[config.mk]
export PLATFORM = ihp-sg13g2
export DESIGN_NAME = soc_bus_mux
export DESIGN_NICKNAME = d
export VERILOG_FILES = /design/src/rtl/soc_bus_mux.sv
export SDC_FILE = /design/constraint.sdc
export NUM_CORES = 1
export LEC_CHECK = 0
export BUFFER_PORTS_ARGS = -buffer_cell sg13g2_buf_2
export CAP_MARGIN = 20
export CORE_ASPECT_RATIO = 1.4
export CORE_MARGIN = 22
export CORE_UTILIZATION = 46
export DETAILED_ROUTE_END_ITERATION = 7
export PLACE_DENSITY = 0.95
export REMOVE_ABC_BUFFERS = 1
export SLEW_MARGIN = 20
export SYNTH_ARGS = -nofsm -noshare
export SYNTH_HDL_FRONTEND = slang
export SYNTH_SLANG_ARGS = --single-unit
[constraint.sdc]
create_clock -name clk -period 3 [get_ports clk]
set_clock_uncertainty 0.1 [all_clocks]
set_input_delay 0.15 -clock clk [delete_from_list [all_inputs] [get_ports clk]]
set_output_delay 0.15 -clock clk [all_outputs]
set_load 0.005 [all_outputs]
[src/rtl/soc_bus_mux.sv]
// soc_bus_mux: data-bus interconnect between the core load/store port and N_SLV
// memory-mapped slaves.
//
// The upper address nibble selects the slave. A single request is outstanding at a
// time. The master sees a req/gnt handshake followed by exactly one registered
// response pulse (m_rvalid_o) per accepted request. Unmapped accesses are granted
// at once and answered with an error response, so the core never hangs.
//
// Optional feature (compile-time macro BUS_TIMEOUT_EN):
//   defined   - a counter runs while waiting for the slave. After TIMEOUT cycles
//               without a response the access completes with an error.
//   undefined - no counter is built and the mux waits for the slave indefinitely.
//
// Parameters:
//   N_SLV    number of slave ports (1..16)
//   ADDR_W   address width
//   DATA_W   data width (multiple of 8)
//   TIMEOUT  response timeout in cycles (>= 1, used only with BUS_TIMEOUT_EN)
//
// Ports:
//   clk, rst_n            clock (rising edge), asynchronous active-low reset
//   m_req_i .. m_wdata_i  master request fields
//   m_gnt_o               request accepted this cycle (combinational)
//   m_rvalid_o            response pulse, one per accepted request (registered)
//   m_rdata_o, m_err_o    response data / error flag, held until the next response
//   s_req_o               one-hot request to the selected slave (combinational)
//   s_we_o .. s_wdata_o   broadcast copies of the master fields
//   s_gnt_i               per-slave grant
//   s_rvalid_i            per-slave response valid
//   s_rdata_i             packed slave read data, slave k at [k*DATA_W +: DATA_W]

module soc_bus_mux #(
  parameter int unsigned N_SLV   = 4,
  parameter int unsigned ADDR_W  = 32,
  parameter int unsigned DATA_W  = 32,
  parameter int unsigned TIMEOUT = 255
) (
  input  logic                    clk,
  input  logic                    rst_n,
  // Master (core) side
  input  logic                    m_req_i,
  input  logic                    m_we_i,
  input  logic [DATA_W/8-1:0]     m_be_i,
  input  logic [ADDR_W-1:0]       m_addr_i,
  input  logic [DATA_W-1:0]       m_wdata_i,
  output logic                    m_gnt_o,
  output logic                    m_rvalid_o,
  output logic [DATA_W-1:0]       m_rdata_o,
  output logic                    m_err_o,
  // Slave side
  output logic [N_SLV-1:0]        s_req_o,
  output logic                    s_we_o,
  output logic [DATA_W/8-1:0]     s_be_o,
  output logic [ADDR_W-1:0]       s_addr_o,
  output logic [DATA_W-1:0]       s_wdata_o,
  input  logic [N_SLV-1:0]        s_gnt_i,
  input  logic [N_SLV-1:0]        s_rvalid_i,
  input  logic [N_SLV*DATA_W-1:0] s_rdata_i
);

  // Elaboration-time parameter sanity check.
  if (N_SLV < 1 || N_SLV > 16 || TIMEOUT < 1 || (DATA_W % 8) != 0 || ADDR_W < 4)
  begin : g_param_check
    $error("soc_bus_mux: illegal parameter value");
  end

  typedef enum logic [1:0] {
    StIdle,
    StWaitRsp,
    StErrRsp
  } state_e;

  state_e              state_q;
  logic [3:0]          sel_q;     // slave index of the outstanding access
  logic                we_q;      // outstanding access is a write
  logic                rvalid_q;
  logic                err_q;
  logic [DATA_W-1:0]   rdata_q;

`ifdef BUS_TIMEOUT_EN
  // Counts completed WAIT_RSP cycles; holds values 0..TIMEOUT-1.
  localparam int unsigned CntW = (TIMEOUT < 2) ? 1 : $clog2(TIMEOUT);
  logic [CntW-1:0]     cnt_q;
  logic                cnt_expired;
  assign cnt_expired = (cnt_q == CntW'(TIMEOUT - 1));
`endif

  // ---------------------------------------------------------------------------
  // Address decode and per-slave selection
  // ---------------------------------------------------------------------------
  logic [3:0]        idx;
  logic              mapped;
  logic              req_act;
  logic              slv_gnt;
  logic              slv_rvalid;
  logic [DATA_W-1:0] slv_rdata;

  assign idx    = m_addr_i[ADDR_W-1 -: 4];
  assign mapped = (32'(idx) < N_SLV);

  // Gating with rst_n keeps every combinational output quiet while reset is held,
  // whatever the master drives.
  assign req_act = m_req_i & rst_n;

  // Loops rather than variable bit-selects keep index widths exact for any N_SLV.
  always_comb begin
    slv_gnt    = 1'b0;
    slv_rvalid = 1'b0;
    slv_rdata  = '0;
    for (int unsigned k = 0; k < N_SLV; k++) begin
      if (idx == 4'(k)) begin
        slv_gnt = s_gnt_i[k];
      end
      if (sel_q == 4'(k)) begin
        slv_rvalid = s_rvalid_i[k];
        slv_rdata  = s_rdata_i[k*DATA_W +: DATA_W];
      end
    end
  end

  // ---------------------------------------------------------------------------
  // Combinational request path
  // ---------------------------------------------------------------------------
  always_comb begin
    s_req_o = '0;
    m_gnt_o = 1'b0;
    if (req_act && state_q == StIdle) begin
      if (mapped) begin
        for (int unsigned k = 0; k < N_SLV; k++) begin
          if (idx == 4'(k)) begin
            s_req_o[k] = 1'b1;
          end
        end
        m_gnt_o = slv_gnt;
      end else begin
        // Nobody to ask: accept at once and answer with an error.
        m_gnt_o = 1'b1;
      end
    end
  end

  assign s_we_o    = req_act & m_we_i;
  assign s_be_o    = req_act ? m_be_i    : '0;
  assign s_addr_o  = req_act ? m_addr_i  : '0;
  assign s_wdata_o = req_act ? m_wdata_i : '0;

  // ---------------------------------------------------------------------------
  // FSM with registered response outputs
  // ---------------------------------------------------------------------------
  always_ff @(posedge clk or negedge rst_n) begin
    if (!rst_n) begin
      state_q  <= StIdle;
      sel_q    <= '0;
      we_q     <= 1'b0;
      rvalid_q <= 1'b0;
      err_q    <= 1'b0;
      rdata_q  <= '0;
`ifdef BUS_TIMEOUT_EN
      cnt_q    <= '0;
`endif
    end else begin
      // m_rvalid_o is a one-cycle pulse; rdata/err hold until the next response.
      rvalid_q <= 1'b0;
      unique case (state_q)
        StIdle: begin
          if (m_gnt_o) begin
            if (mapped) begin
              sel_q   <= idx;
              we_q    <= m_we_i;
              state_q <= StWaitRsp;
`ifdef BUS_TIMEOUT_EN
              cnt_q   <= '0;
`endif
            end else begin
              state_q <= StErrRsp;
            end
          end
        end
        StWaitRsp: begin
          // A response in the expiry cycle wins over the timeout.
          if (slv_rvalid) begin
            rvalid_q <= 1'b1;
            err_q    <= 1'b0;
            rdata_q  <= we_q ? '0 : slv_rdata;
            state_q  <= StIdle;
`ifdef BUS_TIMEOUT_EN
          end else if (cnt_expired) begin
            rvalid_q <= 1'b1;
            err_q    <= 1'b1;
            rdata_q  <= '0;
            state_q  <= StIdle;
          end else begin
            cnt_q    <= cnt_q + 1'b1;
`endif
          end
        end
        StErrRsp: begin
          rvalid_q <= 1'b1;
          err_q    <= 1'b1;
          rdata_q  <= '0;
          state_q  <= StIdle;
        end
        default: begin
          state_q <= StIdle;
        end
      endcase
    end
  end

  assign m_rvalid_o = rvalid_q;
  assign m_err_o    = err_q;
  assign m_rdata_o  = rdata_q;

endmodule

==> metrics.md, run 1 <==
| Metric | Value |
|---|---|
| Hold_buf cts | 0 |
| Worst Reg-to-Reg Cells | 7 |
| Total grt overflow | 0 |
| Critical path class | register to register |
| CP Cell Sequence | nor2_2, nand3_1, buf_1, buf_1, buf_1, a221oi_1, a21o_1 |
| CTS sink count | 41 |
| Slew Limit Fails | 0 |
| # DRC | 0 |
| P&R area growth vs syn | 47.0% |
| Clock tree root buffer cell | buf_4 |
| Die width | 144 um |
| Crit path capture type | register |
| Core Region | 13500 um2 |
| Hold Crit Class | input pin to register |
| I/O pin count | 316 |
| Cells after Synth | 420 |
| Worst EP arrival | 1.77 ns |
| Slew headroom | 0.872 |
| R2R Setup Slk | 1.24 ns |
| Hold Path Sink | we_q |
| Die span in y | 183 um |
| Post-Route Utilization | 0.695 |
| Ys Warns | 1 |
| Cell Pwr Density | 192 nW/um2 |
| Critical Path Source Type | register |
| Switching Fraction | 0.274 |
| H-tree Lvls | 3 |
| Synth Register Bits | 41 |
| Clock Path Buffers | 2 |
| Die ar. | 26400 um2 |
| Vias post-DR | 4455 |
| Fin crit period | 1.76 ns |
| Tapcell Cnt | 0 |
| Hold path startpoint | m_we_i |
| Pint | 1310 uW |
| Antenna Nets Post-Route | 0 |
| Req. time, crit path | 3.01 ns |
| Fraction of layout cells with a size suffix above 1 | 0.428 |
| Clk pwr share | 0.139 |
| Vias in the first global route | 4511 |
| Nets | 969 |
| Final worst slack | 1.24 ns |
| Post-CTS Setup Inserts | 0 |
| RR Endpoint | m_rdata_o[21] |
| CP peak stage delay | 0.33 ns |
| RSZ-0062 raised after global routing | false |
| Slowest CP cell | nand3_1 |
| Sequential fraction of the synthesis area | 0.314 |
| Ant. Diodes | 0 |
| CP Max Fanout | 8 |
| F_max | 568 MHz |
| I/O Buffers | 315 |
| Mean Syn Cell Area | 15.2 um2 |
| Gate power share | 0.391 |
| Leak pwr | 0.332 uW |
| Post-cts resize count | 0 |
| Initial antenna violation count | 0 |
| CTS Buf Count | 9 |
| Distinct cells, synth | 24 |
| Final hold vios | 0 |
| Syn Std Cell Area | 6390 um2 |
| WL final | 24900 um |
| Pins over their fanout limit | 0 |
| Post-route clock period utilization | 0.587 |
| Via density | 5.82 |
| WHS Path Cells | 2 |
| Setup TNS | 0 ns |
| IR drop worst, VDD | 3.04 mV |
| First-pass GRT wire length | 35200 um |
| All-Layer GR Usage | 0.125 |
| P_sw | 494 uW |
| GP Congestion | 0.666 |
| Clock-pin slew on the worst setup and hold paths | 0.05 ns |
| Largest net degree at the start of global routing | 9 |
| Wire per inst | 32.6 um |
| Drt pass-1 iters | 5 |
| Seq pwr share | 0.469 |
| Num rows | 36 |
| Status | finished clean |
| Most frequent cell on the critical path | buf_1 |
| R2r startpoint | sel_q[3] |
| Pwr Total | 1800 uW |
| Final setup violation count | 0 |
| Clock Latency Late Sink | 0.23 ns |
| Max Cap Viol | 0 |
| Final Cell Area | 9390 um2 |
| Placement Setup Slack | 1.31 ns |
| TritonCTS clock tree | built |
| Worst slew pin tran | 0.322 ns |
| DRT iter0 DRCs | 308 |
| Cell Area, Placed | 9230 um2 |
| Initial core utilization | 0.473 |
| DP HPWL | 21900 um |
-- cell usage after synthesis (all sizes together) --
cell type    n  area, um2
nor4         1       21.8
nor2         3       25.4
mux4         1       38.1
or2          1       9.07
a21oi        1       9.07
a221oi      32        464
buf         48        481
nand2b       2       18.1
dfrbpq      41       2010
mux2        69       1250
nand2       39        287
and3         1       12.7
nor3         2       25.4
nor2b        5       45.4
nand3       34        308
and2       106        962
a21o        33        419
inv          1       5.44
-- how the worst max path moves through the flow --
stage	from	end	slack, ns	cells past startpoint
2_1_floorplan	sel_q[1]	m_rdata_o[0]	0.08	4
3_3_place_gp	sel_q[1]	m_rdata_o[0]	1.44	7
3_5_place_dp	sel_q[3]	m_rdata_o[23]	1.31	7
4_1_cts	sel_q[3]	m_rdata_o[23]	1.27	7
5_1_grt	sel_q[3]	m_rdata_o[21]	1.12	7
6_report	sel_q[3]	m_rdata_o[21]	1.24	7
-- power groups by stage --
stage / Sequential, uW / Clock, uW / Combinational, uW
after floorplan: 903 / 0 / 389
after global placement: 853 / 0 / 665
after detailed placement: 856 / 0 / 696
after CTS: 846 / 255 / 702
after global routing: 849 / 274 / 761
final: 846 / 251 / 706
-- state kept, by name (all words and copies together), names as in the netlist --
name / cells
m_rdata_o: 32
sel_q: 4
we_q: 1
m_err_o: 1
state_q: 2
m_rvalid_o: 1
-- layer usage --
| layer | vias to the layer above | global-route usage | wire, um |
|---|---|---|---|
| Metal1 | 2190 | - | - |
| Metal2 | 2073 | 0.304 | 11900 |
| Metal3 | 192 | 0.200 | 11700 |
| Metal4 | 0 | 0.00946 | 1350 |
| Metal5 | - | 0 | 0 |
-- kinds of logic (layout without fill, tap and decap cells) --
logic type / Yosys count / after routing / synth area share
buffers and inverters: 49 / 395 / 0.0761
and+or+nand+nor: 194 / 194 / 0.268
AOI/OAI and AO/OA: 66 / 66 / 0.140
DFF: 41 / 41 / 0.314
muxes: 70 / 70 / 0.202
-- critical path, delay by kind of cell, from the launching register on --
kind,cells,cell delay (ns)
AOI/OAI and AO/OA,2,0.31
buffers and inverters,3,0.54
DFF,1,0.21
and+or+nand+nor,2,0.49
-- through the flow --
stage / instances / hold WS [ns]
5_1_grt: 766 / 0.00195
6_report: 766 / 0.0240
3_3_place_gp: 750 / 0.184
2_1_floorplan: 372 / 0.147
3_5_place_dp: 750 / 0.198
4_1_cts: 766 / 0.0102
-- placed cells by master, fill, tap and decap left out, drive strengths merged --
| cell | instances |
|---|---|
| buf | 387 |
| and2 | 106 |
| mux2 | 69 |
| dfrbpq | 41 |
| nand2 | 39 |
| nand3 | 34 |
| a21o | 33 |
| a221oi | 32 |
| inv | 8 |
| nor2b | 5 |
| nor2 | 3 |
| nand2b | 2 |
| nor3 | 2 |
| or2 | 1 |
| nor4 | 1 |
| mux4 | 1 |
| and3 | 1 |
| a21oi | 1 |
-- final cells by class --
| class | instances | area [um2] |
|---|---|---|
| multi-input cells | 330 | 3900 |
| clock inverters | 7 | 38.1 |
| fillers | 650 | 4130 |
| repair buffers | 378 | 3310 |
| clock buffers | 9 | 131 |
| inverters | 1 | 5.44 |
| flip-flops and latches | 41 | 2010 |
(Power assumes the default switching activity.)
==> inputs of run 2 (changes only) <==
--- a/config.mk
+++ b/config.mk
@@ -9,9 +9,9 @@
 export CAP_MARGIN = 20
 export CORE_ASPECT_RATIO = 1.4
 export CORE_MARGIN = 22
-export CORE_UTILIZATION = 46
+export CORE_UTILIZATION = 39
 export DETAILED_ROUTE_END_ITERATION = 7
-export PLACE_DENSITY = 0.95
+export PLACE_DENSITY = 0.91
 export REMOVE_ABC_BUFFERS = 1
 export SLEW_MARGIN = 20
 export SYNTH_ARGS = -nofsm -noshare
==> constraint.sdc (replaced) <==
create_clock -name clk -period 1.6 [get_ports clk]
set_clock_uncertainty 0.1 [all_clocks]
set_input_delay 0.08 -clock clk [delete_from_list [all_inputs] [get_ports clk]]
set_output_delay 0.08 -clock clk [all_outputs]
set_load 0.005 [all_outputs]
==> metrics.md, run 2 (synthesis results as in run 1) <==
| Metric | Value |
|---|---|
| Status | finished clean |
| CP Cell Sequence | buf_1, buf_1, mux2_1, nand3_1, a221oi_1, a21o_1 |
| Final hold vios | 0 (unchanged) |
| Slew Limit Fails | 0 (unchanged) |
| I/O pin count | 316 (unchanged) |
| Seq pwr share | 0.440 (-0.029) |
| Initial core utilization | 0.401 (-0.0713) |
| TritonCTS clock tree | built |
| GP Congestion | 0.675 (+1.4%) |
| RSZ-0062 raised after global routing | false |
| Initial antenna violation count | 0 (unchanged) |
| WL final | 23800 um (-4.5%) |
| Crit path capture type | register |
| Hold Crit Class | input pin to register |
| Critical Path Source Type | register |
| Vias post-DR | 4085 (-8.3%) |
| Max reg flops | 32 (unchanged) |
| Most common cell after layout, fill and taps aside | buf_2 |
| F_max | 693 MHz (+22%) |
| Gate power share | 0.364 (-0.027) |
| Largest net degree at the start of global routing | 9 (unchanged) |
| Most frequent cell on the critical path | buf_1 |
| DP HPWL | 20900 um (-4.6%) |
| DRT iter0 DRCs | 184 (-40%) |
| Switching Fraction | 0.257 (-0.0174) |
| Placement Setup Slack | 0.157 ns (-1.15 ns) |
| Wire per inst | 30.8 um (-5.4%) |
| Most frequent cells in the layout | buf_2 (318), and2_1 (106), mux2_1 (69) |
| Hold Path Sink | we_q |
| I/O Buffers | 315 (unchanged) |
| Hold_buf cts | 0 (unchanged) |
| CTS Buf Count | 9 (unchanged) |
| WHS Path Cells | 2 (unchanged) |
| Clock Path Buffers | 2 (unchanged) |
| Pint | 2670 uW (+100%) |
| DP Cell Count | 757 (+0.93%) |
| Hold path startpoint | m_we_i |
| Clock Latency Late Sink | 0.17 ns (-0.06 ns) |
| P_sw | 925 uW (+87%) |
| All-Layer GR Usage | 0.106 (-0.0197) |
| Slowest CP cell | buf_1 |
| Worst EP arrival | 1.40 ns (-0.37 ns) |
| Req. time, crit path | 1.56 ns (-1.45 ns) |
| R2r startpoint | sel_q[1] |
| CP peak stage delay | 0.25 ns (-0.08 ns) |
| R2R Setup Slk | 0.16 ns (-1.08 ns) |
| Die span in y | 195 um (+6.5%) |
| Leak pwr | 0.460 uW (+38%) |
| RR Endpoint | m_rdata_o[2] |
| Final worst slack | 0.156 ns (-1.08 ns) |
| Die ar. | 29800 um2 (+13%) |
| H-tree Lvls | 3 (unchanged) |
| Worst slew pin tran | 0.237 ns (-0.0841 ns) |
| Final Non-Filler Cells | 773 (+0.91%) |
| IR drop worst, VDD | 4.79 mV (+57%) |
| Vias in the first global route | 4508 (-0.067%) |
| Via density | 5.28 (-9.1%) |
| Max Cap Viol | 0 (unchanged) |
| Pins over their fanout limit | 0 (unchanged) |
| Final setup violation count | 0 (unchanged) |
| Clock tree root buffer cell | buf_8 |
| Critical path class | register to register |
| Antenna Nets Post-Route | 0 (unchanged) |
| CP Max Fanout | 8 (unchanged) |
| Nets | 976 (+0.72%) |
| Clk pwr share | 0.197 (+0.058) |
| Drt pass-1 iters | 4 (-1) |
| Crit path from | sel_q[1] |
| CTS sink count | 41 (unchanged) |
| Fraction of layout cells with a size suffix above 1 | 0.429 (+0.00130) |
| Core Region | 15900 um2 (+18%) |
| Total grt overflow | 0 (unchanged) |
| Tapcell Cnt | 0 (unchanged) |
| # DRC | 0 (unchanged) |
| Clock-pin slew on the worst setup and hold paths | 0.03 ns (-0.02 ns) |
| Post-route clock period utilization | 0.902 (+0.316) |
| Slew headroom | 0.905 (+0.0335) |
| Fin crit period | 1.44 ns (-0.316 ns) |
| Num rows | 39 (+8.3%) |
| Post-CTS Setup Inserts | 0 (unchanged) |
| Worst Reg-to-Reg Cells | 6 (-1) |
| Ant. Diodes | 0 (unchanged) |
| Cell Pwr Density | 377 nW/um2 (+97%) |
| First-pass GRT wire length | 34200 um (-2.6%) |
| P&R area growth vs syn | 49.2% |
| Die width | 152 um (+6.0%) |
| Post-cts resize count | 0 (unchanged) |
| Setup TNS | 0 ns (unchanged) |
run 2: cell count changes in the layout (fill, tap and decap cells not counted), sizes merged:
cell  before  now
buf      387  394
run 2: power by group through the flow:
stage | combinational, uW | sequential [uW] | clock [uW]
finish | 1310 | 1580 | 708
floorplan | 729 | 1690 | 0
global route | 1420 | 1590 | 763
CTS | 1310 | 1580 | 721
detailed placement | 1310 | 1600 | 0
global placement | 1290 | 1590 | 0
run 2: cell type report:
class | instances | area, um2
fill | 916 | 6380
multi-input combinational | 330 | 3900
timing repair buffer | 385 | 3380
sequential | 41 | 2010
clock buffer | 9 | 212
clock inverter | 7 | 38.1
inverter | 1 | 5.44
run 2: worst max path at each step:
stage                     to  slack [ns]  cells past startpoint
3_5_place_dp   m_rdata_o[20]        0.16                      6
2_1_floorplan   m_rdata_o[0]       -1.32                      4
3_3_place_gp   m_rdata_o[20]        0.20                      6
5_1_grt         m_rdata_o[6]        0.03                      6
4_1_cts        m_rdata_o[20]        0.15                      6
6_report        m_rdata_o[2]        0.16                      6
run 2: critical path: cells and delay by family, from the launching register on:
family	cells	cell delay [ns]
flip-flops	1	0.24
AND/OR/NAND/NOR	1	0.09
buffers and inverters	2	0.47
multiplexers	1	0.17
AO/OA/AOI/OAI	2	0.26
run 2: stage by stage:
| stage | utilization | cell area, um2 | power (uW) | hold WS, ns |
|---|---|---|---|---|
| after floorplan | - | 5910 | 2420 | 0.0770 |
| after global placement | 0.583 | 9290 | 2880 | 0.181 |
| after detailed placement | 0.583 | 9290 | 2900 | 0.184 |
| after CTS | 0.599 | 9540 | 3620 | 0.00759 |
| after global routing | 0.599 | 9540 | 3780 | 0.00319 |
| final | 0.599 | 9540 | 3600 | 0.0176 |
run 2: metal layers:
layer	wire, um	part of all wire	GRT usage	up-vias
Metal5	0	0	0	-
Metal4	246	0.010	0.000306	0
Metal3	11700	0.49	0.182	53
Metal2	11800	0.50	0.247	1831
Metal1	-	-	-	2201
==> inputs of run 3 (changes only) <==
--- a/config.mk
+++ b/config.mk
@@ -7,9 +7,9 @@
 export LEC_CHECK = 0
 export BUFFER_PORTS_ARGS = -buffer_cell sg13g2_buf_2
 export CAP_MARGIN = 20
-export CORE_ASPECT_RATIO = 1.4
 export CORE_MARGIN = 22
 export CORE_UTILIZATION = 39
+export CTS_CLUSTER_SIZE = 5
 export DETAILED_ROUTE_END_ITERATION = 7
 export PLACE_DENSITY = 0.91
 export REMOVE_ABC_BUFFERS = 1
==> metrics.md, run 3 (synthesis results as in run 1) <==
| Metric | Value |
|---|---|
| Final setup violation count | 0 (unchanged) |
| Pins over their fanout limit | 0 (unchanged) |
| Cell Pwr Density | 352 nW/um2 (-6.6%) |
| Nets | 982 (+0.61%) |
| DRT iter0 DRCs | 233 (+27%) |
| Critical path class | input pin to output port |
| Initial antenna violation count | 0 (unchanged) |
| Final hold vios | 0 (unchanged) |
| WHS | 0.0202 ns (+0.00264 ns) |
| Max Cap Viol | 0 (unchanged) |
| Vias post-DR | 4281 (+4.8%) |
| Fin crit period | 1.49 ns (+0.0477 ns) |
| Metal4 WL post-DR | 508 um (+110%) |
| Slew Limit Fails | 0 (unchanged) |
| Die ar. | 29600 um2 (-0.54%) |
| IR drop worst, VDD | 4.11 mV (-14%) |
| RSZ-0062 raised after global routing | false |
| Vias in the first global route | 4576 (+1.5%) |
| Status | finished clean |
| Total grt overflow | 0 (unchanged) |
| Tapcell Cnt | 0 (unchanged) |
| Cell Area, Placed | 9340 um2 (+0.55%) |
| Drt pass-1 iters | 4 (unchanged) |
| CTS Buf Count | 9 (unchanged) |
| WL Metal2 | 13500 um (+14%) |
| Req. time, crit path | 1.42 ns (-0.14 ns) |
| All-Layer GR Usage | 0.109 (+0.00316) |
| Hold Crit Class | input pin to register |
| DP HPWL | 22000 um (+5.3%) |
| P&R area growth vs syn | 49.8% |
| Crit path capture type | output port |
| CTS sink count | 41 (unchanged) |
| Ant. Diodes | 0 (unchanged) |
| Clock tree root buffer cell | buf_4 |
| I/O Buffers | 315 (unchanged) |
| Die width | 172 um (+13%) |
| Worst slew pin tran | 0.231 ns (-0.00638 ns) |
| Antenna Nets Post-Route | 0 (unchanged) |
| Post-CTS Setup Inserts | 0 (unchanged) |
| GP Congestion | 0.658 (-2.5%) |
| Max reg flops | 32 (unchanged) |
| First-pass GRT wire length | 34700 um (+1.5%) |
| Die span in y | 172 um (-12%) |
| Initial core utilization | 0.401 (about the same) |
| Most common cell after layout, fill and taps aside | buf_2 |
| Worst EP arrival | 1.31 ns (-0.09 ns) |
| Clock Latency Late Sink | 0.23 ns (+0.06 ns) |
| CP Max Fanout | 8 (unchanged) |
| Largest net degree at the start of global routing | 9 (unchanged) |
| F_max | 671 MHz (-3.2%) |
| Slew headroom | 0.908 (+0.00255) |
| Clock Path Buffers | 2 (unchanged) |
| Clock-pin slew on the worst setup and hold paths | 0.04 ns (about the same) |
| Post-Route Utilization | 0.601 (+0.00207) |
| TritonCTS clock tree | built |
| Fraction of layout cells with a size suffix above 1 | 0.439 (+0.00953) |
| I/O pin count | 316 (unchanged) |
| Core Region | 15900 um2 (about the same) |
| H-tree Lvls | 3 (unchanged) |
| # DRC | 0 (unchanged) |
| Leak pwr | 0.462 uW (+0.40%) |
| Via density | 5.50 (+4.0%) |
| Wire per inst | 32.1 um (+4.1%) |
| Post-route clock period utilization | 0.932 (+0.0298) |
| Most frequent cells in the layout | buf_2 (325), and2_1 (105), mux2_1 (69) |
| Final Cell Area | 9580 um2 (+0.38%) |
| Critical Path Source Type | input pin |
| Num rows | 33 (-15%) |
| WL final | 25000 um (+4.9%) |
| DR WL Metal3 | 11000 um (-6.6%) |
## run 3: cell types whose count changed in the layout (fill, tap and decap cells not counted)
cell / delta
and2_1: -1
buf_4: +10
and2_2: +1
buf_2: +7
buf_8: -8
buf_1: -7
dlygate4sd3_1: +4
## run 3: critical path: stages
cell           delay (ns)
dlygate4sd3_1        0.35
buf_2                0.14
and2_2               0.15
buf_2                0.12
buf_1                0.13
buf_1                0.14
and2_1               0.12
buf_2                0.09
## run 3: power by group
part / internal [uW] / total, uW / switching, uW
Combinational: 731 / 1350 / 615
Clock: 219 / 450 / 230
Sequential: 1530 / 1580 / 42.3
Total: 2490 / 3370 / 888
## run 3: per-stage QoR
stage	worst slack, ns	cells	total power (uW)	TNS (ns)
after global routing	0.00349	779	3540	0
after floorplan	-1.32	372	2420	-45.78
after global placement	0.239	759	2900	0
after CTS	0.0803	777	3380	0
after detailed placement	0.186	759	2920	0
final	0.109	779	3370	0
## run 3: final timing paths
path,slack [ns],endpoint,cells past startpoint,start
worst max-delay path,0.11,s_wdata_o[29],8,rst_n
worst min-delay path,0.02,state_q[1],4,m_req_i
worst max register to register,0.19,m_rdata_o[7],6,sel_q[2]
worst min register to register,0.19,m_err_o,2,m_err_o
max in group asynchronous,0.51,m_rdata_o[14],4,rst_n
min in group asynchronous,0.36,m_rdata_o[0],2,rst_n
## run 3: timing repair
action,4_1_cts,5_1_grt
endpoints found under the setup margin,0,2
hold buffers,2,2
hold endpoints to repair,3,2
resized for setup,0,1
## run 3: metal layers
layer | GRT usage | share of wire
Metal3 | 0.172 | 0.44
Metal2 | 0.273 | 0.54
Metal4 | 0.00204 | 0.020
Metal5 | 0 | 0
## run 3: layout make-up
class,count,area (um2)
inverters,1,5.44
repair buffers,391,3490
fillers,890,6350
clock buffers,9,131
multi-input cells,330,3900
flip-flops and latches,41,2010
clock inverters,7,38.1
